## config.mk

```make
export PLATFORM = asap7
export DESIGN_NAME = grey_pixel_proc_flat
export DESIGN_NICKNAME = d
export VERILOG_FILES = /design/src/rtl/grey_pixel_if.sv /design/src/rtl/grey_pixel_proc.sv /design/src/flat_wrapper.sv
export SDC_FILE = /design/constraint.sdc
export NUM_CORES = 1
export LEC_CHECK = 0
export ABC_CLOCK_PERIOD_IN_PS = 615
export BUFFER_PORTS_ARGS = -buffer_cell BUFx2_ASAP7_75t_R
export CAP_MARGIN = 10
export CELL_PAD_IN_SITES_DETAIL_PLACEMENT = 1
export CELL_PAD_IN_SITES_GLOBAL_PLACEMENT = 2
export CORE_MARGIN = 1
export CORE_UTILIZATION = 43
export CORNER = BC
export DETAILED_ROUTE_END_ITERATION = 7
export GPL_TIMING_DRIVEN = 0
export PLACE_DENSITY = 0.87
export SLEW_MARGIN = 20
export SYNTH_ARGS = -nofsm -noshare
export SYNTH_HDL_FRONTEND = slang
export SYNTH_SLANG_ARGS = --single-unit
```

## constraint.sdc

```tcl
# times in ps, capacitances in fF
create_clock -name clk_i -period 615 [get_ports clk_i]
set_input_delay 153.75 -clock clk_i [delete_from_list [all_inputs] [get_ports clk_i]]
set_output_delay 153.75 -clock clk_i [all_outputs]
set_load 1 [all_outputs]
```

## src/rtl/grey_pixel_if.sv

```systemverilog
// Pixel/timing bus into and out of the grey pixel stage.
// The block drives the *_o side; its source drives the *_i side.
interface grey_pixel_if;
  logic        de_i;
  logic        hsync_i;
  logic        vsync_i;
  logic [23:0] rgb_i;
  logic        de_o;
  logic        hsync_o;
  logic        vsync_o;
  logic [23:0] rgb_o;

  modport master (
    output de_i, hsync_i, vsync_i, rgb_i,
    input  de_o, hsync_o, vsync_o, rgb_o
  );

  modport slave (
    input  de_i, hsync_i, vsync_i, rgb_i,
    output de_o, hsync_o, vsync_o, rgb_o
  );
endinterface

```

## src/rtl/grey_pixel_proc.sv

```systemverilog
// Pixel stage ahead of the TMDS encoder: colour pass-through or BT.601 grey.
// Mode toggles on a debounced button press and is applied only at a frame boundary.
module grey_pixel_proc #(
  parameter int unsigned DEBOUNCE_CYCLES = 1000000,
  parameter bit          VSYNC_ACTIVE    = 1'b1
) (
  input  logic       clk_i,
  input  logic       rst_n_i,
  input  logic       btn_n_i,
  grey_pixel_if.slave pix,
  output logic       grey_mode_o
);

  localparam int unsigned CNT_W  = (DEBOUNCE_CYCLES > 1) ? $clog2(DEBOUNCE_CYCLES) : 1;
  localparam int unsigned PIX_W  = 24;
  localparam int unsigned CH_W   = 8;
  localparam int unsigned PROD_W = 16;

  localparam logic [CNT_W-1:0]  CNT_MAX  = CNT_W'(DEBOUNCE_CYCLES - 1);
  localparam logic [PROD_W-1:0] K_R      = PROD_W'(77);
  localparam logic [PROD_W-1:0] K_G      = PROD_W'(150);
  localparam logic [PROD_W-1:0] K_B      = PROD_W'(29);
  localparam logic [PROD_W-1:0] ROUND_C  = PROD_W'(128);

  typedef struct packed {
    logic de;
    logic hsync;
    logic vsync;
  } timing_t;

  // Button synchroniser, debounce and mode control state
  logic             btn_meta_q, btn_sync_q;
  logic             btn_db_q, btn_db_d;
  logic [CNT_W-1:0] cnt_q, cnt_d;
  logic             pending_q, pending_d;
  logic             applied_q, applied_d;
  logic             vs_prev_q;

  // Pipeline state
  timing_t           tim1_q, tim2_q, tim3_q;
  logic [PIX_W-1:0]  rgb1_q, rgb2_q, rgb3_q, rgb3_d;
  logic              mode1_q, mode2_q;
  logic [PROD_W-1:0] pr_q, pg_q, pb_q;
  logic [PROD_W-1:0] pr_d, pg_d, pb_d, sum_c;
  logic [CH_W-1:0]   y_q, y_d;

  // A press is the accepted 1->0 change of the debounced level
  always_comb begin
    cnt_d     = cnt_q;
    btn_db_d  = btn_db_q;
    pending_d = pending_q;
    applied_d = applied_q;

    if (btn_sync_q == btn_db_q) begin
      cnt_d = '0;
    end else if (cnt_q == CNT_MAX) begin
      cnt_d    = '0;
      btn_db_d = btn_sync_q;
      if (!btn_sync_q) pending_d = ~pending_q;
    end else begin
      cnt_d = cnt_q + CNT_W'(1);
    end

    // Boundary samples the old pending value, so a same-cycle press waits a frame
    if ((pix.vsync_i == VSYNC_ACTIVE) && (vs_prev_q != VSYNC_ACTIVE)) begin
      applied_d = pending_q;
    end
  end

  always_ff @(posedge clk_i or negedge rst_n_i) begin
    if (!rst_n_i) begin
      btn_meta_q <= 1'b0;
      btn_sync_q <= 1'b0;
      btn_db_q   <= 1'b1;
      cnt_q      <= '0;
      pending_q  <= 1'b0;
      applied_q  <= 1'b0;
      vs_prev_q  <= 1'b0;
    end else begin
      btn_meta_q <= btn_n_i;
      btn_sync_q <= btn_meta_q;
      btn_db_q   <= btn_db_d;
      cnt_q      <= cnt_d;
      pending_q  <= pending_d;
      applied_q  <= applied_d;
      vs_prev_q  <= pix.vsync_i;
    end
  end

  always_comb begin
    pr_d   = PROD_W'(pix.rgb_i[23:16]) * K_R;
    pg_d   = PROD_W'(pix.rgb_i[15:8])  * K_G;
    pb_d   = PROD_W'(pix.rgb_i[7:0])   * K_B;
    sum_c  = pr_q + pg_q + pb_q + ROUND_C;
    y_d    = CH_W'(sum_c >> 8);
    rgb3_d = '0;
    if (tim2_q.de) begin
      rgb3_d = mode2_q ? {y_q, y_q, y_q} : rgb2_q;
    end
  end

  // Mode travels with each pixel so in-flight pixels keep the mode they entered with
  always_ff @(posedge clk_i or negedge rst_n_i) begin
    if (!rst_n_i) begin
      tim1_q  <= '0;
      tim2_q  <= '0;
      tim3_q  <= '0;
      rgb1_q  <= '0;
      rgb2_q  <= '0;
      rgb3_q  <= '0;
      mode1_q <= 1'b0;
      mode2_q <= 1'b0;
      pr_q    <= '0;
      pg_q    <= '0;
      pb_q    <= '0;
      y_q     <= '0;
    end else begin
      tim1_q  <= '{de: pix.de_i, hsync: pix.hsync_i, vsync: pix.vsync_i};
      rgb1_q  <= pix.rgb_i;
      mode1_q <= applied_q;
      pr_q    <= pr_d;
      pg_q    <= pg_d;
      pb_q    <= pb_d;
      tim2_q  <= tim1_q;
      rgb2_q  <= rgb1_q;
      mode2_q <= mode1_q;
      y_q     <= y_d;
      tim3_q  <= tim2_q;
      rgb3_q  <= rgb3_d;
    end
  end

  assign pix.de_o    = tim3_q.de;
  assign pix.hsync_o = tim3_q.hsync;
  assign pix.vsync_o = tim3_q.vsync;
  assign pix.rgb_o   = rgb3_q;
  assign grey_mode_o = applied_q;

endmodule

```

## src/flat_wrapper.sv

```systemverilog
// flat-port wrapper written by rule: the top's interface ports become plain ports
module grey_pixel_proc_flat 
#(
  parameter int unsigned DEBOUNCE_CYCLES = 1000000,
  parameter bit          VSYNC_ACTIVE    = 1'b1
)
  (clk_i, rst_n_i, btn_n_i, grey_mode_o, pix_de_i, pix_hsync_i, pix_vsync_i, pix_rgb_i, pix_de_o, pix_hsync_o, pix_vsync_o, pix_rgb_o);
  grey_pixel_if pix_i ();
  input  logic clk_i;
  input  logic rst_n_i;
  input  logic btn_n_i;
  output logic grey_mode_o;
  input wire logic [$bits(pix_i.de_i)-1:0] pix_de_i;
  input wire logic [$bits(pix_i.hsync_i)-1:0] pix_hsync_i;
  input wire logic [$bits(pix_i.vsync_i)-1:0] pix_vsync_i;
  input wire logic [$bits(pix_i.rgb_i)-1:0] pix_rgb_i;
  output wire logic [$bits(pix_i.de_o)-1:0] pix_de_o;
  output wire logic [$bits(pix_i.hsync_o)-1:0] pix_hsync_o;
  output wire logic [$bits(pix_i.vsync_o)-1:0] pix_vsync_o;
  output wire logic [$bits(pix_i.rgb_o)-1:0] pix_rgb_o;
  assign pix_i.de_i = pix_de_i;
  assign pix_i.hsync_i = pix_hsync_i;
  assign pix_i.vsync_i = pix_vsync_i;
  assign pix_i.rgb_i = pix_rgb_i;
  assign pix_de_o = pix_i.de_o;
  assign pix_hsync_o = pix_i.hsync_o;
  assign pix_vsync_o = pix_i.vsync_o;
  assign pix_rgb_o = pix_i.rgb_o;
  grey_pixel_proc #(.DEBOUNCE_CYCLES(DEBOUNCE_CYCLES), .VSYNC_ACTIVE(VSYNC_ACTIVE)) u_core (.clk_i(clk_i), .rst_n_i(rst_n_i), .btn_n_i(btn_n_i), .pix(pix_i), .grey_mode_o(grey_mode_o));
endmodule
```

== Yosys cells after proc, flatten, opt, wreduce, memory -nomap -nowiden ==
Index checks and enable logic that the tools add are counted.
Storage, ports and cells
  bits of input ports: 30
  flip-flop bits (word level): 159
Operators by class
  reductions and logical operators: 3
  bitwise operators: 4
  multipliers: 3
  add/subtract/negate cells: 4
  equality and inequality tests: 2
  multiplexer cells: 4
Operator list (number)
  two-way mux 24 bit: 2
  two-way mux 20 bit: 2
  multiplier 8 x 7 -> 15 bit, second input constant: 2
  adder 20 x 1 -> 20 bit, second input constant: 1
  equality test 20 bit, second input constant: 1
  adder 15 x 16 -> 16 bit: 1
  adder 16 x 13 -> 16 bit: 1
  adder 16 x 8 -> 16 bit, second input constant: 1
  multiplier 8 x 5 -> 13 bit, second input constant: 1
  NOT 1 bit: 4
  AND reduction 3 bit: 1
  AND reduction 2 bit: 1
  equality test 1 bit: 1
  logical AND 1 bit: 1

== Longest topological paths before layout ==
Gate-level depths: netlist of the first run.
  word-level depth: 3
  depth in mapped cells: 16

== Worst setup path before layout of the first run ==
OpenSTA, ideal clock, no wires.
  kind: input to register
  from: input port pix_rgb_i[20]
  to: register u_core.pr_q[11]
  setup slack: 69.3 ps
  stages on the path: 12
  data arrival time: 531.0 ps
  required time: 600.3 ps
  cell sequence: BUFx2 INVx1 FAx1 AND3x1 INVx1 FAx1 NAND2x1 INVx1 MAJx2 AO31x2 AO21x1 XNOR2x2
Between the ends
  word-level cells in the longest chain between the ends: 1
Ends and longest elaborated chain
  from (decl): RTL line flat_wrapper.sv:16  | input wire logic [$bits(pix_i.rgb_i)-1:0] pix_rgb_i;
  multiplier 8 x 7 -> 15 bit: RTL line grey_pixel_proc.sv:91  | pr_d = PROD_W'(pix.rgb_i[23:16]) * K_R;
  named net u_core.pr_d[11]: RTL line grey_pixel_proc.sv:44  | logic [PROD_W-1:0] pr_d, pg_d, pb_d, sum_c;
  to (signal assigned): RTL line grey_pixel_proc.sv:121  | pr_q <= pr_d;
  to (decl): RTL line grey_pixel_proc.sv:43  | logic [PROD_W-1:0] pr_q, pg_q, pb_q;
The timed path passes the listed nets, and every way through them passes these cells.
A chain may end at the register's enable or synchronous reset.

== Worst setup path in the final report of the first run ==
Ends and elaborated chain as after synthesis.

==> summary.txt, run 1 <==
Synthesis
  – Sequential area share after synthesis: 0.440
  – Yosys top cell by area: DFFASRHQNx1
  – Ranking of synthesized cells by area: DFFASRHQNx1, XNOR2x2, FAx1
  – Syn Inst Count: slightly below 900
  – Average cell area after synthesis: around 0.15 um2
  – Cell area after synthesis: about 130 um2
  – Netlist cell types: 34
  – Synthesis-stage register bit count: between 150 and 200
  – Synth top area share: 0.440
  – Synth warnings: 1

Final layout
  – Diode count: 0
  – Design area: around 150 um2
  – Commonest non-fill, non-tap cells in the layout: DFFASRHQNx1, TIEHIx1, INVx1
  – Layout area overhead: 16.0%
  – Fillcell total: around 2000
  – Register area: slightly below 60 um2
  – Nets: roughly 1200
  – Multi-input logic area: approximately 66 um2
  – Share of layout cells above drive strength 1: 0.334

Floorplanning
  – Die X: roughly 20 um
  – Io pins: slightly below 60
  – Core Box Area: just over 300 um2
  – Area of the die: between 300 and 400 um2
  – Row count: 64
  – DIE HEIGHT: slightly below 20 um
  – Starting Density: 0.439

Power
  – Logic pwr share: 0.583
  – Sw frac: 0.352
  – Peak VDD IR: 5.67 mV
  – Clock power share: 0.187
  – Sw power: around 0.68 mW
  – Cell internal pwr: roughly 1.3 mW
  – Part of the power in registers: 0.230
  – Leak: between 80 and 90 nW
  – PwrDens: roughly 13000 mW/mm2

STA
  – Post-layout min period: 549 ps
  – Period Utilization, post-route: 0.893
  – Unrepaired setup endpoints after global routing: no
  – Layout Skew: around 4.3 ps
  – Setup Viol. Count Final: 0
  – Setup TNS: 0 ps
  – Slew HR: 0.594
  – Peak Freq: between 1500 and 2000 MHz
  – Worst Tran Pin Value: approximately 130 ps
  – Fin. Hold Viols: 0
  – Slew Limit Fails: 0

Setup path
  – CP max FO: 10
  – Startpoint types: input port
  – Reg2Reg Launch Point: u_core.cnt_q[0]$_DFF_PN0_
  – R2r setup slk: 270 ps
  – RR Endpoint: u_core.cnt_q[19]$_DFF_PN0_
  – Crit Path Category: input port to register
  – Critical Path Most Common Cell: INVx1
  – Worst Setup SP: pix_rgb_i[20]
  – CP max stage cell: FAx1
  – Worst EP arrival: just under 600 ps
  – Reg2Reg Depth: 8
  – CP peak stage delay: ~90 ps
  – Critical Path End Type: register
  – Data required time of the worst path: 660 ps
  – Crit path cell chain: BUFx2 -> BUFx2 -> INVx1 -> FAx1 -> AND3x1 -> INVx1 -> FAx1 -> NAND2x1 -> INVx1 -> MAJx2 -> AO31x2 -> AO21x1 -> XNOR2x2

CTS
  – H-tree lvl count: 4
  – CTS tree: done
  – CTS Hold Bufs: 0
  – Clk buf depth: 2
  – Postcts setup bufs: 0
  – Clk root buf: BUFx4
  – Post-cts resize count: 0
  – Num CTS Buffers: 17
  – TritonCTS Sinks: 154
  – Clock transition at path regs: about 13 ps
  – Worst skew pair latency: around 63 ps

Place
  – HPWL Detailed: 1.83 mm
  – Placed inst area: approximately 150 um2
  – Input/output buffers: 57
  – GP Congestion: about 0.56

Routing
  – WL/cell: between 1.5 and 2 um
  – Vias/cell: roughly 6.4
  – Vias post-DR: just under 8000
  – DR pass1 iterations: 4
  – Antenna-violating nets left: 0
  – Final wirelength: 2.26 mm
  – DRT iter0 DRCs: 229
  – Number of remaining DRC errors: 0

Worst hold path
  – Hold path endpoint: u_core.rgb2_q[11]$_DFF_PN0_
  – Hold Path Cell Cnt: 1
  – Worst min-delay path class: register to register
  – Min-delay src: u_core.rgb1_q[11]$_DFF_PN0_

GRT
  – Vias in the first global route: 7710
  – Largest net degree at the start of global routing: 67
  – Total GRT Usage: 0.0753
  – Aggregate global routing overflow: 0
  – First-pass GRT wire length: approximately 3.7 mm

Run
  – Max_cap viols: 0

Outcome
  – Status: finished clean
==> worst max-delay path: cells and delay by family <==
family                     cells  cell delay, ps
AOI/OAI and AO/OA              2              34
xor gates and xnor gates       1              20
adders and majority gates      3             199
and+or+nand+nor                2              79
buffers and inverters          5             104
==> layout make-up <==
type                    count  area share
inverters                 149      0.0424
plain buffers              27      0.0128
flip-flops and latches    154       0.380
multi-input cells         537       0.427
clock inverters            12      0.0120
repair buffers             59      0.0314
clock buffers              20      0.0265
tie cells                 154      0.0438
well taps                 128      0.0243
==> power by group through the flow <==
stage / logic (mW) / clock network, mW / registers (mW)
after floorplan: 1.03 / 0 / 0.447
after global placement: 1.12 / 0 / 0.456
after detailed placement: 1.13 / 0 / 0.454
after CTS: 1.13 / 0.368 / 0.447
after global routing: 1.19 / 0.379 / 0.450
final: 1.13 / 0.363 / 0.446
==> cells in the mapped netlist <==
master,instances
DFFASRHQNx1,154
INVx1,149
XNOR2x2,71
AO21x1,56
AND2x2,50
XOR2x2,46
AND3x1,45
FAx1,38
NAND2x1,31
AOI21x1,28
BUFx2,27
MAJx2,26
OA21x2,22
NOR2x1,17
AND4x1,13
OAI21x1,13
OA211x2,10
OR2x2,10
OR3x1,10
AO32x1,9
AO22x1,5
OA22x2,4
OR3x4,4
OR4x1,4
OR5x1,4
AO221x1,3
AO31x2,3
AOI211x1,3
AOI221x1,3
OR2x4,3
NOR3x1,2
OR3x2,2
OR4x2,2
TIEHIx1,1
==> flip-flops by register name, indices dropped and copies added (netlist names), 2 cells and up <==
register          count
u_core.cnt_q         20
u_core.tim1_q         2
u_core.tim2_q         3
u_core.rgb1_q        24
u_core.pix.rgb_o     24
u_core.pr_q          13
u_core.rgb2_q        24
u_core.pb_q          11
u_core.y_q            8
u_core.pg_q          14
==> layer usage <==
layer  vias to the layer above  GRT usage  wire length, um
M3                         241      0.166             1230
M4                          46     0.0151               97
M2                        4584      0.165              879
M7                           -          0                0
M5                           0     0.0196               58
M6                           0          0                0
M1                        3024          -                -
==> cells by family after synthesis <==
kind of cell             Yosys count  synth area share
flip-flops                       154             0.440
AND/OR/NAND/NOR                  197             0.136
buffers and inverters            176            0.0640
XOR/XNOR                         117             0.142
AO/OA/AOI/OAI                    159             0.133
adder cells (fa/ha/maj)           64            0.0842
other                              1          0.000330
==> stage by stage <==
stage	worst slack (ps)	power, mW	instances	hold slack (ps)	util
after global routing	52.1	2.01	1240	28.3	0.509
final	65.6	1.94	1240	28.1	0.509
after detailed placement	6.30	1.59	1208	31.2	0.489
after global placement	6.31	1.58	1206	30.9	0.487
after CTS	66.8	1.95	1240	28.6	0.509
after floorplan	69.3	1.48	1021	30.8	-
==> how the worst max path moves through the flow <==
stage          slack (ps)                         to  depth (start not counted)
3_5_place_dp            6  u_core.pr_q[11]$_DFF_PN0_                         13
6_report               66  u_core.pr_q[11]$_DFF_PN0_                         13
4_1_cts                67  u_core.pr_q[11]$_DFF_PN0_                         13
3_3_place_gp            6  u_core.pr_q[11]$_DFF_PN0_                         13
2_1_floorplan          69  u_core.pr_q[11]$_DFF_PN0_                         12
5_1_grt                52  u_core.pr_q[11]$_DFF_PN0_                         13
(Power assumes the default switching activity.)
==> inputs of run 2 (changes only) <==
--- a/config.mk
+++ b/config.mk
@@ -13,7 +13,8 @@
 export CORE_MARGIN = 1
-export CORE_UTILIZATION = 43
+export CORE_UTILIZATION = 44
 export CORNER = BC
+export CTS_BUF_LIST = BUFx4_ASAP7_75t_R BUFx8_ASAP7_75t_R
 export DETAILED_ROUTE_END_ITERATION = 7
 export GPL_TIMING_DRIVEN = 0
-export PLACE_DENSITY = 0.87
+export PLACE_DENSITY = 0.88
 export SLEW_MARGIN = 20
--- a/constraint.sdc
+++ b/constraint.sdc
@@ -4,2 +4,2 @@
 set_output_delay 153.75 -clock clk_i [all_outputs]
-set_load 1 [all_outputs]
+set_load 2 [all_outputs]
==> summary.txt, run 2 (synthesis gave the netlist of run 1 again) <==
STA
  – Slew Limit Fails: 0 (unchanged)
  – Setup Viol. Count Final: 0 (unchanged)
  – Fin. Hold Viols: 0 (unchanged)
  – Worst Tran Pin Value: 127 ps (was 130 ps)
  – Slew HR: 0.603 (was 0.594)
  – PnR worst setup slack: 59.9 ps (was 65.6 ps)
  – Period Utilization, post-route: 0.903 (was 0.893)
  – Unrepaired setup endpoints after global routing: no (unchanged)
  – Post-layout min period: 555 ps (was 549 ps)
  – Peak Freq: 1800 MHz (was 1820 MHz)
  – Setup TNS: 0 ps (unchanged)
  – Layout Skew: 4.46 ps (was 4.29 ps)

Routing
  – Number of remaining DRC errors: 0 (unchanged)
  – Antenna-violating nets left: 0 (unchanged)
  – Final wirelength: 2.26 mm (unchanged)
  – DR pass1 iterations: 4 (unchanged)
  – Routed length on M2: 884 um (was 879 um)
  – Routed wl M3: 1.22 mm (was 1.23 mm)
  – Vias post-DR: 7839 (was 7895)
  – Vias/cell: 6.33 (was 6.37)
  – Highest routed layer: M5 (unchanged)
  – WL/cell: 1.83 um (was 1.82 um)
  – DRT iter0 DRCs: 149 (was 229)
  – Routed wl M4: 113 um (was 97 um)

Final layout
  – Share of layout cells above drive strength 1: 0.334 (about the same)
  – Fillcell total: 1969 (was 1984)
  – Register area: 58.4 um2 (unchanged)
  – Nets: 1168 (was 1167)
  – Multi-input logic area: 65.7 um2 (unchanged)
  – Layout area overhead: 14.9% (was 16.0%)
  – Finished Core Util: 0.518 (was 0.509)
  – Commonest non-fill, non-tap cells in the layout: DFFASRHQNx1, TIEHIx1, INVx1 (unchanged)
  – Diode count: 0 (unchanged)

Setup path
  – Crit Path Category: input port to register (unchanged)
  – Worst EP arrival: 598 ps (was 594 ps)
  – Startpoint types: input port (unchanged)
  – Reg2Reg Launch Point: u_core.cnt_q[0]$_DFF_PN0_ (unchanged)
  – Data required time of the worst path: 658 ps (was 660 ps)
  – CP max FO: 10 (unchanged)
  – Critical Path End Type: register (unchanged)
  – Worst Setup SP: pix_rgb_i[20] (unchanged)

Place
  – HPWL Detailed: 1.85 mm (was 1.83 mm)
  – GP Congestion: 0.534 (was 0.563)
  – Input/output buffers: 57 (unchanged)
  – Post-Place Worst Slack: 1.59 ps (was 6.30 ps)

GRT
  – Aggregate global routing overflow: 0 (unchanged)
  – Total GRT Usage: 0.0783 (was 0.0753)
  – First-pass GRT wire length: 3.75 mm (was 3.74 mm)
  – Largest net degree at the start of global routing: 61 (was 67)
  – Vias in the first global route: 7713 (was 7710)

Power
  – Peak VDD IR: 5.33 mV (was 5.67 mV)
  – Total power: 1.87 mW (was 1.94 mW)
  – Leak: 80.0 nW (was 81.1 nW)
  – PwrDens: 12300 mW/mm2 (was 12600 mW/mm2)

CTS
  – Worst skew pair latency: 59 ps (was 63 ps)
  – Clk root buf: BUFx4 (unchanged)
  – Postcts setup bufs: 0 (unchanged)
  – Num CTS Buffers: 17 (unchanged)
  – Post-cts resize count: 0 (unchanged)
  – CTS tree: done (unchanged)
  – Clock transition at path regs: 13 ps (about the same)
  – Clk buf depth: 2 (unchanged)
  – CTS Hold Bufs: 0 (unchanged)
  – H-tree lvl count: 4 (unchanged)
  – TritonCTS Sinks: 154 (unchanged)

Worst hold path
  – Min-delay src: u_core.rgb1_q[4]$_DFF_PN0_ (was u_core.rgb1_q[11]$_DFF_PN0_)
  – Worst min-delay path class: register to register (unchanged)

Floorplanning
  – Row count: 63 (was 64)
  – Area of the die: 375 um2 (was 383 um2)
  – Die X: 19.4 um (was 19.6 um)
  – Core Box Area: 294 um2 (was 302 um2)
  – Io pins: 58 (unchanged)
  – DIE HEIGHT: 19.4 um (was 19.6 um)
  – Starting Density: 0.451 (was 0.439)

Outcome
  – Status: finished clean (unchanged)

Run
  – Max_cap viols: 0 (unchanged)
-- run 2: cell count changes in the layout (fill, tap and decap cells not counted), sizes merged --
cell	previous run	this run
BUF	106	105
CKINVDC	3	0
INV	158	163
-- run 2: report_power, final --
group          leakage [nW]  internal [mW]  total, mW  switching, mW
sequential             17.7          0.408      0.446         0.0377
combinational          58.8          0.647       1.13          0.486
clock                  3.50          0.142      0.288          0.146
-- run 2: layout make-up --
type | count | area share
inverters | 149 | 0.0428
multi-input cells | 537 | 0.431
clock buffers | 18 | 0.0202
repair buffers | 60 | 0.0338
flip-flops and latches | 154 | 0.383
well taps | 126 | 0.0241
plain buffers | 27 | 0.0129
clock inverters | 14 | 0.00756
tie cells | 154 | 0.0442
-- run 2: path summary, 6_finish.rpt --
kind	endpoint	slack, ps	cells past startpoint
max in group asynchronous	u_core.btn_db_q$_DFFE_PN1P_	406	4
setup / recovery	u_core.pr_q[11]$_DFF_PN0_	60	13
setup reg to reg	u_core.cnt_q[19]$_DFF_PN0_	273	8
hold reg to reg	u_core.rgb2_q[4]$_DFF_PN0_	30	1
min in group asynchronous	u_core.rgb1_q[14]$_DFF_PN0_	92	1
hold / removal	u_core.rgb2_q[4]$_DFF_PN0_	30	1
-- run 2: per-layer routing --
| metal | GRT usage | vias up |
|---|---|---|
| M1 | - | 3025 |
| M2 | 0.176 | 4562 |
| M3 | 0.170 | 216 |
| M4 | 0.0180 | 36 |
| M5 | 0.0173 | 0 |
| M6 | 0 | 0 |
| M7 | 0 | - |
-- run 2: worst max-delay path, cell delays in order --
cell and delay [ps]:
BUFx2 16, BUFx2 27, INVx1 37, FAx1 91, AND3x1 27, INVx1 10, FAx1 85, NAND2x1 53
INVx1 13, MAJx2 26, AO31x2 18, AO21x1 16, XNOR2x2 20
-- run 2: stage by stage --
stage                     hold WS (ps)  instance area (um2)  std cells
after global routing              29.3                  152       1239
after CTS                         28.2                  152       1239
after detailed placement          31.3                  148       1207
after global placement            31.1                  147       1204
after floorplan                   30.8                  139       1021
final                             29.5                  152       1239
==> inputs of run 3 (changes only) <==
--- a/config.mk
+++ b/config.mk
@@ -7,3 +7,3 @@
 export LEC_CHECK = 0
-export ABC_CLOCK_PERIOD_IN_PS = 615
+export ABC_CLOCK_PERIOD_IN_PS = 558
 export BUFFER_PORTS_ARGS = -buffer_cell BUFx2_ASAP7_75t_R
==> constraint.sdc (replaced) <==
# times in ps, capacitances in fF
create_clock -name clk_i -period 558 [get_ports clk_i]
set_input_delay 27.9 -clock clk_i [delete_from_list [all_inputs] [get_ports clk_i]]
set_output_delay 27.9 -clock clk_i [all_outputs]
set_load 2 [all_outputs]
==> summary.txt, run 3 (synthesis gave the netlist of run 1 again) <==
STA
  – PnR worst setup slack: 106 ps (was 59.9 ps)
  – Setup TNS: 0 ps (unchanged)
  – Layout Skew: 4.57 ps (was 4.46 ps)
  – Worst Tran Pin Value: 121 ps (was 127 ps)
  – Post-layout min period: about 450 ps
  – Peak Freq: around 2200 MHz
  – Fin. Hold Viols: 0 (unchanged)
  – Slew HR: 0.621 (was 0.603)
  – Unrepaired setup endpoints after global routing: no (unchanged)
  – Period Utilization, post-route: 0.810
  – Setup Viol. Count Final: 0 (unchanged)
  – Slew Limit Fails: 0 (unchanged)

Setup path
  – Reg2Reg Launch Point: u_core.cnt_q[0]$_DFF_PN0_ (unchanged)
  – Reg2Reg Depth: 8 (unchanged)
  – Startpoint types: input port (unchanged)
  – Data required time of the worst path: 601 ps (was 658 ps)
  – Crit Path Category: input port to register (unchanged)
  – Critical Path End Type: register (unchanged)
  – Worst Setup SP: pix_rgb_i[20] (unchanged)
  – Worst EP arrival: 494 ps (was 598 ps)
  – CP max FO: 10 (unchanged)
  – R2r setup slk: 216 ps (was 273 ps)
  – RR Endpoint: u_core.cnt_q[19]$_DFF_PN0_ (unchanged)

Worst hold path
  – Worst min-delay path class: input port to register (was register to register)
  – Hold Path Cell Cnt: 4 (was 1)
  – Min-delay src: pix_rgb_i[17] (was u_core.rgb1_q[4]$_DFF_PN0_)
  – Hold path endpoint: u_core.rgb1_q[17]$_DFF_PN0_ (was u_core.rgb2_q[4]$_DFF_PN0_)

Final layout
  – Non-Filler Instances: 1325 (was 1239)
  – Fillcell total: 2017 (was 1969)
  – Diode count: 0 (unchanged)
  – Design area: 159 um2 (was 152 um2)
  – Register area: 58.4 um2 (unchanged)
  – Multi-input logic area: 65.7 um2 (unchanged)
  – Most common cell after layout, fill and taps aside: BUFx2
  – Finished Core Util: 0.540 (was 0.518)
  – Commonest non-fill, non-tap cells in the layout: BUFx2, DFFASRHQNx1, TIEHIx1 (was DFFASRHQNx1, TIEHIx1, INVx1)
  – Share of layout cells above drive strength 1: 0.382 (was 0.334)
  – Layout area overhead: 19.6% (was 14.9%)
  – Nets: 1254 (was 1168)

CTS
  – Clk root buf: BUFx4 (unchanged)
  – TritonCTS Sinks: 154 (unchanged)
  – Clk buf depth: 2 (unchanged)
  – Worst skew pair latency: 59 ps (about the same)
  – CTS Hold Bufs: 81 (was 0)
  – Post-cts resize count: 0 (unchanged)
  – Num CTS Buffers: 17 (unchanged)
  – Postcts setup bufs: 0 (unchanged)
  – CTS tree: done (unchanged)
  – Clock transition at path regs: 14 ps (was 13 ps)
  – H-tree lvl count: 4 (unchanged)

Power
  – Sw power: 0.743 mW (was 0.670 mW)
  – Clock power share: 0.154 (about the same)
  – Peak VDD IR: 5.87 mV (was 5.33 mV)
  – Sw frac: 0.358 (was 0.359)
  – Cell internal pwr: 1.33 mW (was 1.20 mW)
  – Leak: 83.8 nW (was 80.0 nW)
  – PwrDens: 13100 mW/mm2 (was 12300 mW/mm2)
  – Logic pwr share: 0.609 (was 0.607)
  – Part of the power in registers: 0.237 (was 0.239)

Run
  – Max_cap viols: 0 (unchanged)

Place
  – Input/output buffers: 57 (unchanged)
  – Placed cells: 1207 (unchanged)
  – Post-Place Worst Slack: 70.4 ps (was 1.59 ps)
  – GP Congestion: 0.534 (unchanged)
  – Placed inst area: 148 um2 (unchanged)
  – HPWL Detailed: 1.85 mm (unchanged)

Floorplanning
  – Io pins: 58 (unchanged)
  – Starting Density: 0.451 (unchanged)
  – Area of the die: 375 um2 (unchanged)
  – Die X: 19.4 um (unchanged)
  – Row count: 63 (unchanged)
  – DIE HEIGHT: 19.4 um (unchanged)
  – Core Box Area: 294 um2 (unchanged)

Routing
  – Final wirelength: 2.38 mm (was 2.26 mm)
  – Vias/cell: 6.22 (was 6.33)
  – DRT iter0 DRCs: 116 (was 149)
  – Number of remaining DRC errors: 0 (unchanged)
  – Antenna-violating nets left: 0 (unchanged)
  – WL/cell: 1.79 um (was 1.83 um)
  – Vias post-DR: 8246 (was 7839)
  – DR pass1 iterations: 3 (was 4)

Outcome
  – Status: finished clean (unchanged)

GRT
  – Aggregate global routing overflow: 0 (unchanged)
  – First-pass GRT wire length: 3.95 mm (was 3.75 mm)
  – Vias in the first global route: 8165 (was 7713)
  – Total GRT Usage: 0.0824 (was 0.0783)
  – Largest net degree at the start of global routing: 61 (unchanged)
==> run 3: changes by cell type in the layout (fill, tap and decap cells not counted), sizes merged <==
cell / previous run / this run
BUF: 105 / 191
==> run 3: layer usage <==
metal	GRT usage	up-vias	routed length (um)
M7	0	-	0
M6	0	0	0
M5	0.0173	0	43
M4	0.0183	40	125
M3	0.184	264	1310
M2	0.180	4745	896
M1	-	3197	-
==> run 3: critical path, stage by stage <==
cell	delay (ps)
BUFx2	11
BUFx2	12
BUFx2	17
BUFx2	27
INVx1	37
FAx1	90
AND3x1	27
INVx1	10
FAx1	85
NAND2x1	52
INVx1	13
MAJx2	26
AO31x2	18
AO21x1	16
XNOR2x2	20
==> run 3: final cells by class <==
cell class / count / area share
plain buffers: 27 / 0.0124
tie cells: 154 / 0.0425
well taps: 126 / 0.0232
repair buffers: 146 / 0.0720
inverters: 149 / 0.0411
clock buffers: 18 / 0.0194
clock inverters: 14 / 0.00726
multi-input cells: 537 / 0.414
flip-flops and latches: 154 / 0.368
==> run 3: per-stage QoR <==
step                power [mW]  hold slack, ps
global route              2.16           0.214
finish                    2.07            3.60
CTS                       2.08         0.00774
floorplan                 1.64            2.11
global placement          1.75            29.1
detailed placement        1.76            28.2
==> run 3: how the worst max path moves through the flow <==
stage,to,cells after the start
final,u_core.pr_q[11]$_DFF_PN0_,15
after global routing,u_core.pr_q[11]$_DFF_PN0_,15
after CTS,u_core.pr_q[11]$_DFF_PN0_,15
after detailed placement,u_core.pr_q[11]$_DFF_PN0_,13
after global placement,u_core.pr_q[11]$_DFF_PN0_,13
after floorplan,u_core.pr_q[11]$_DFF_PN0_,12
==> run 3: power by group through the flow <==
stage / clock [mW] / sequential, mW / combinational [mW]
after floorplan: 0 / 0.493 / 1.14
after global placement: 0 / 0.502 / 1.24
after detailed placement: 0 / 0.500 / 1.26
after CTS: 0.322 / 0.492 / 1.27
after global routing: 0.336 / 0.495 / 1.33
final: 0.318 / 0.491 / 1.26
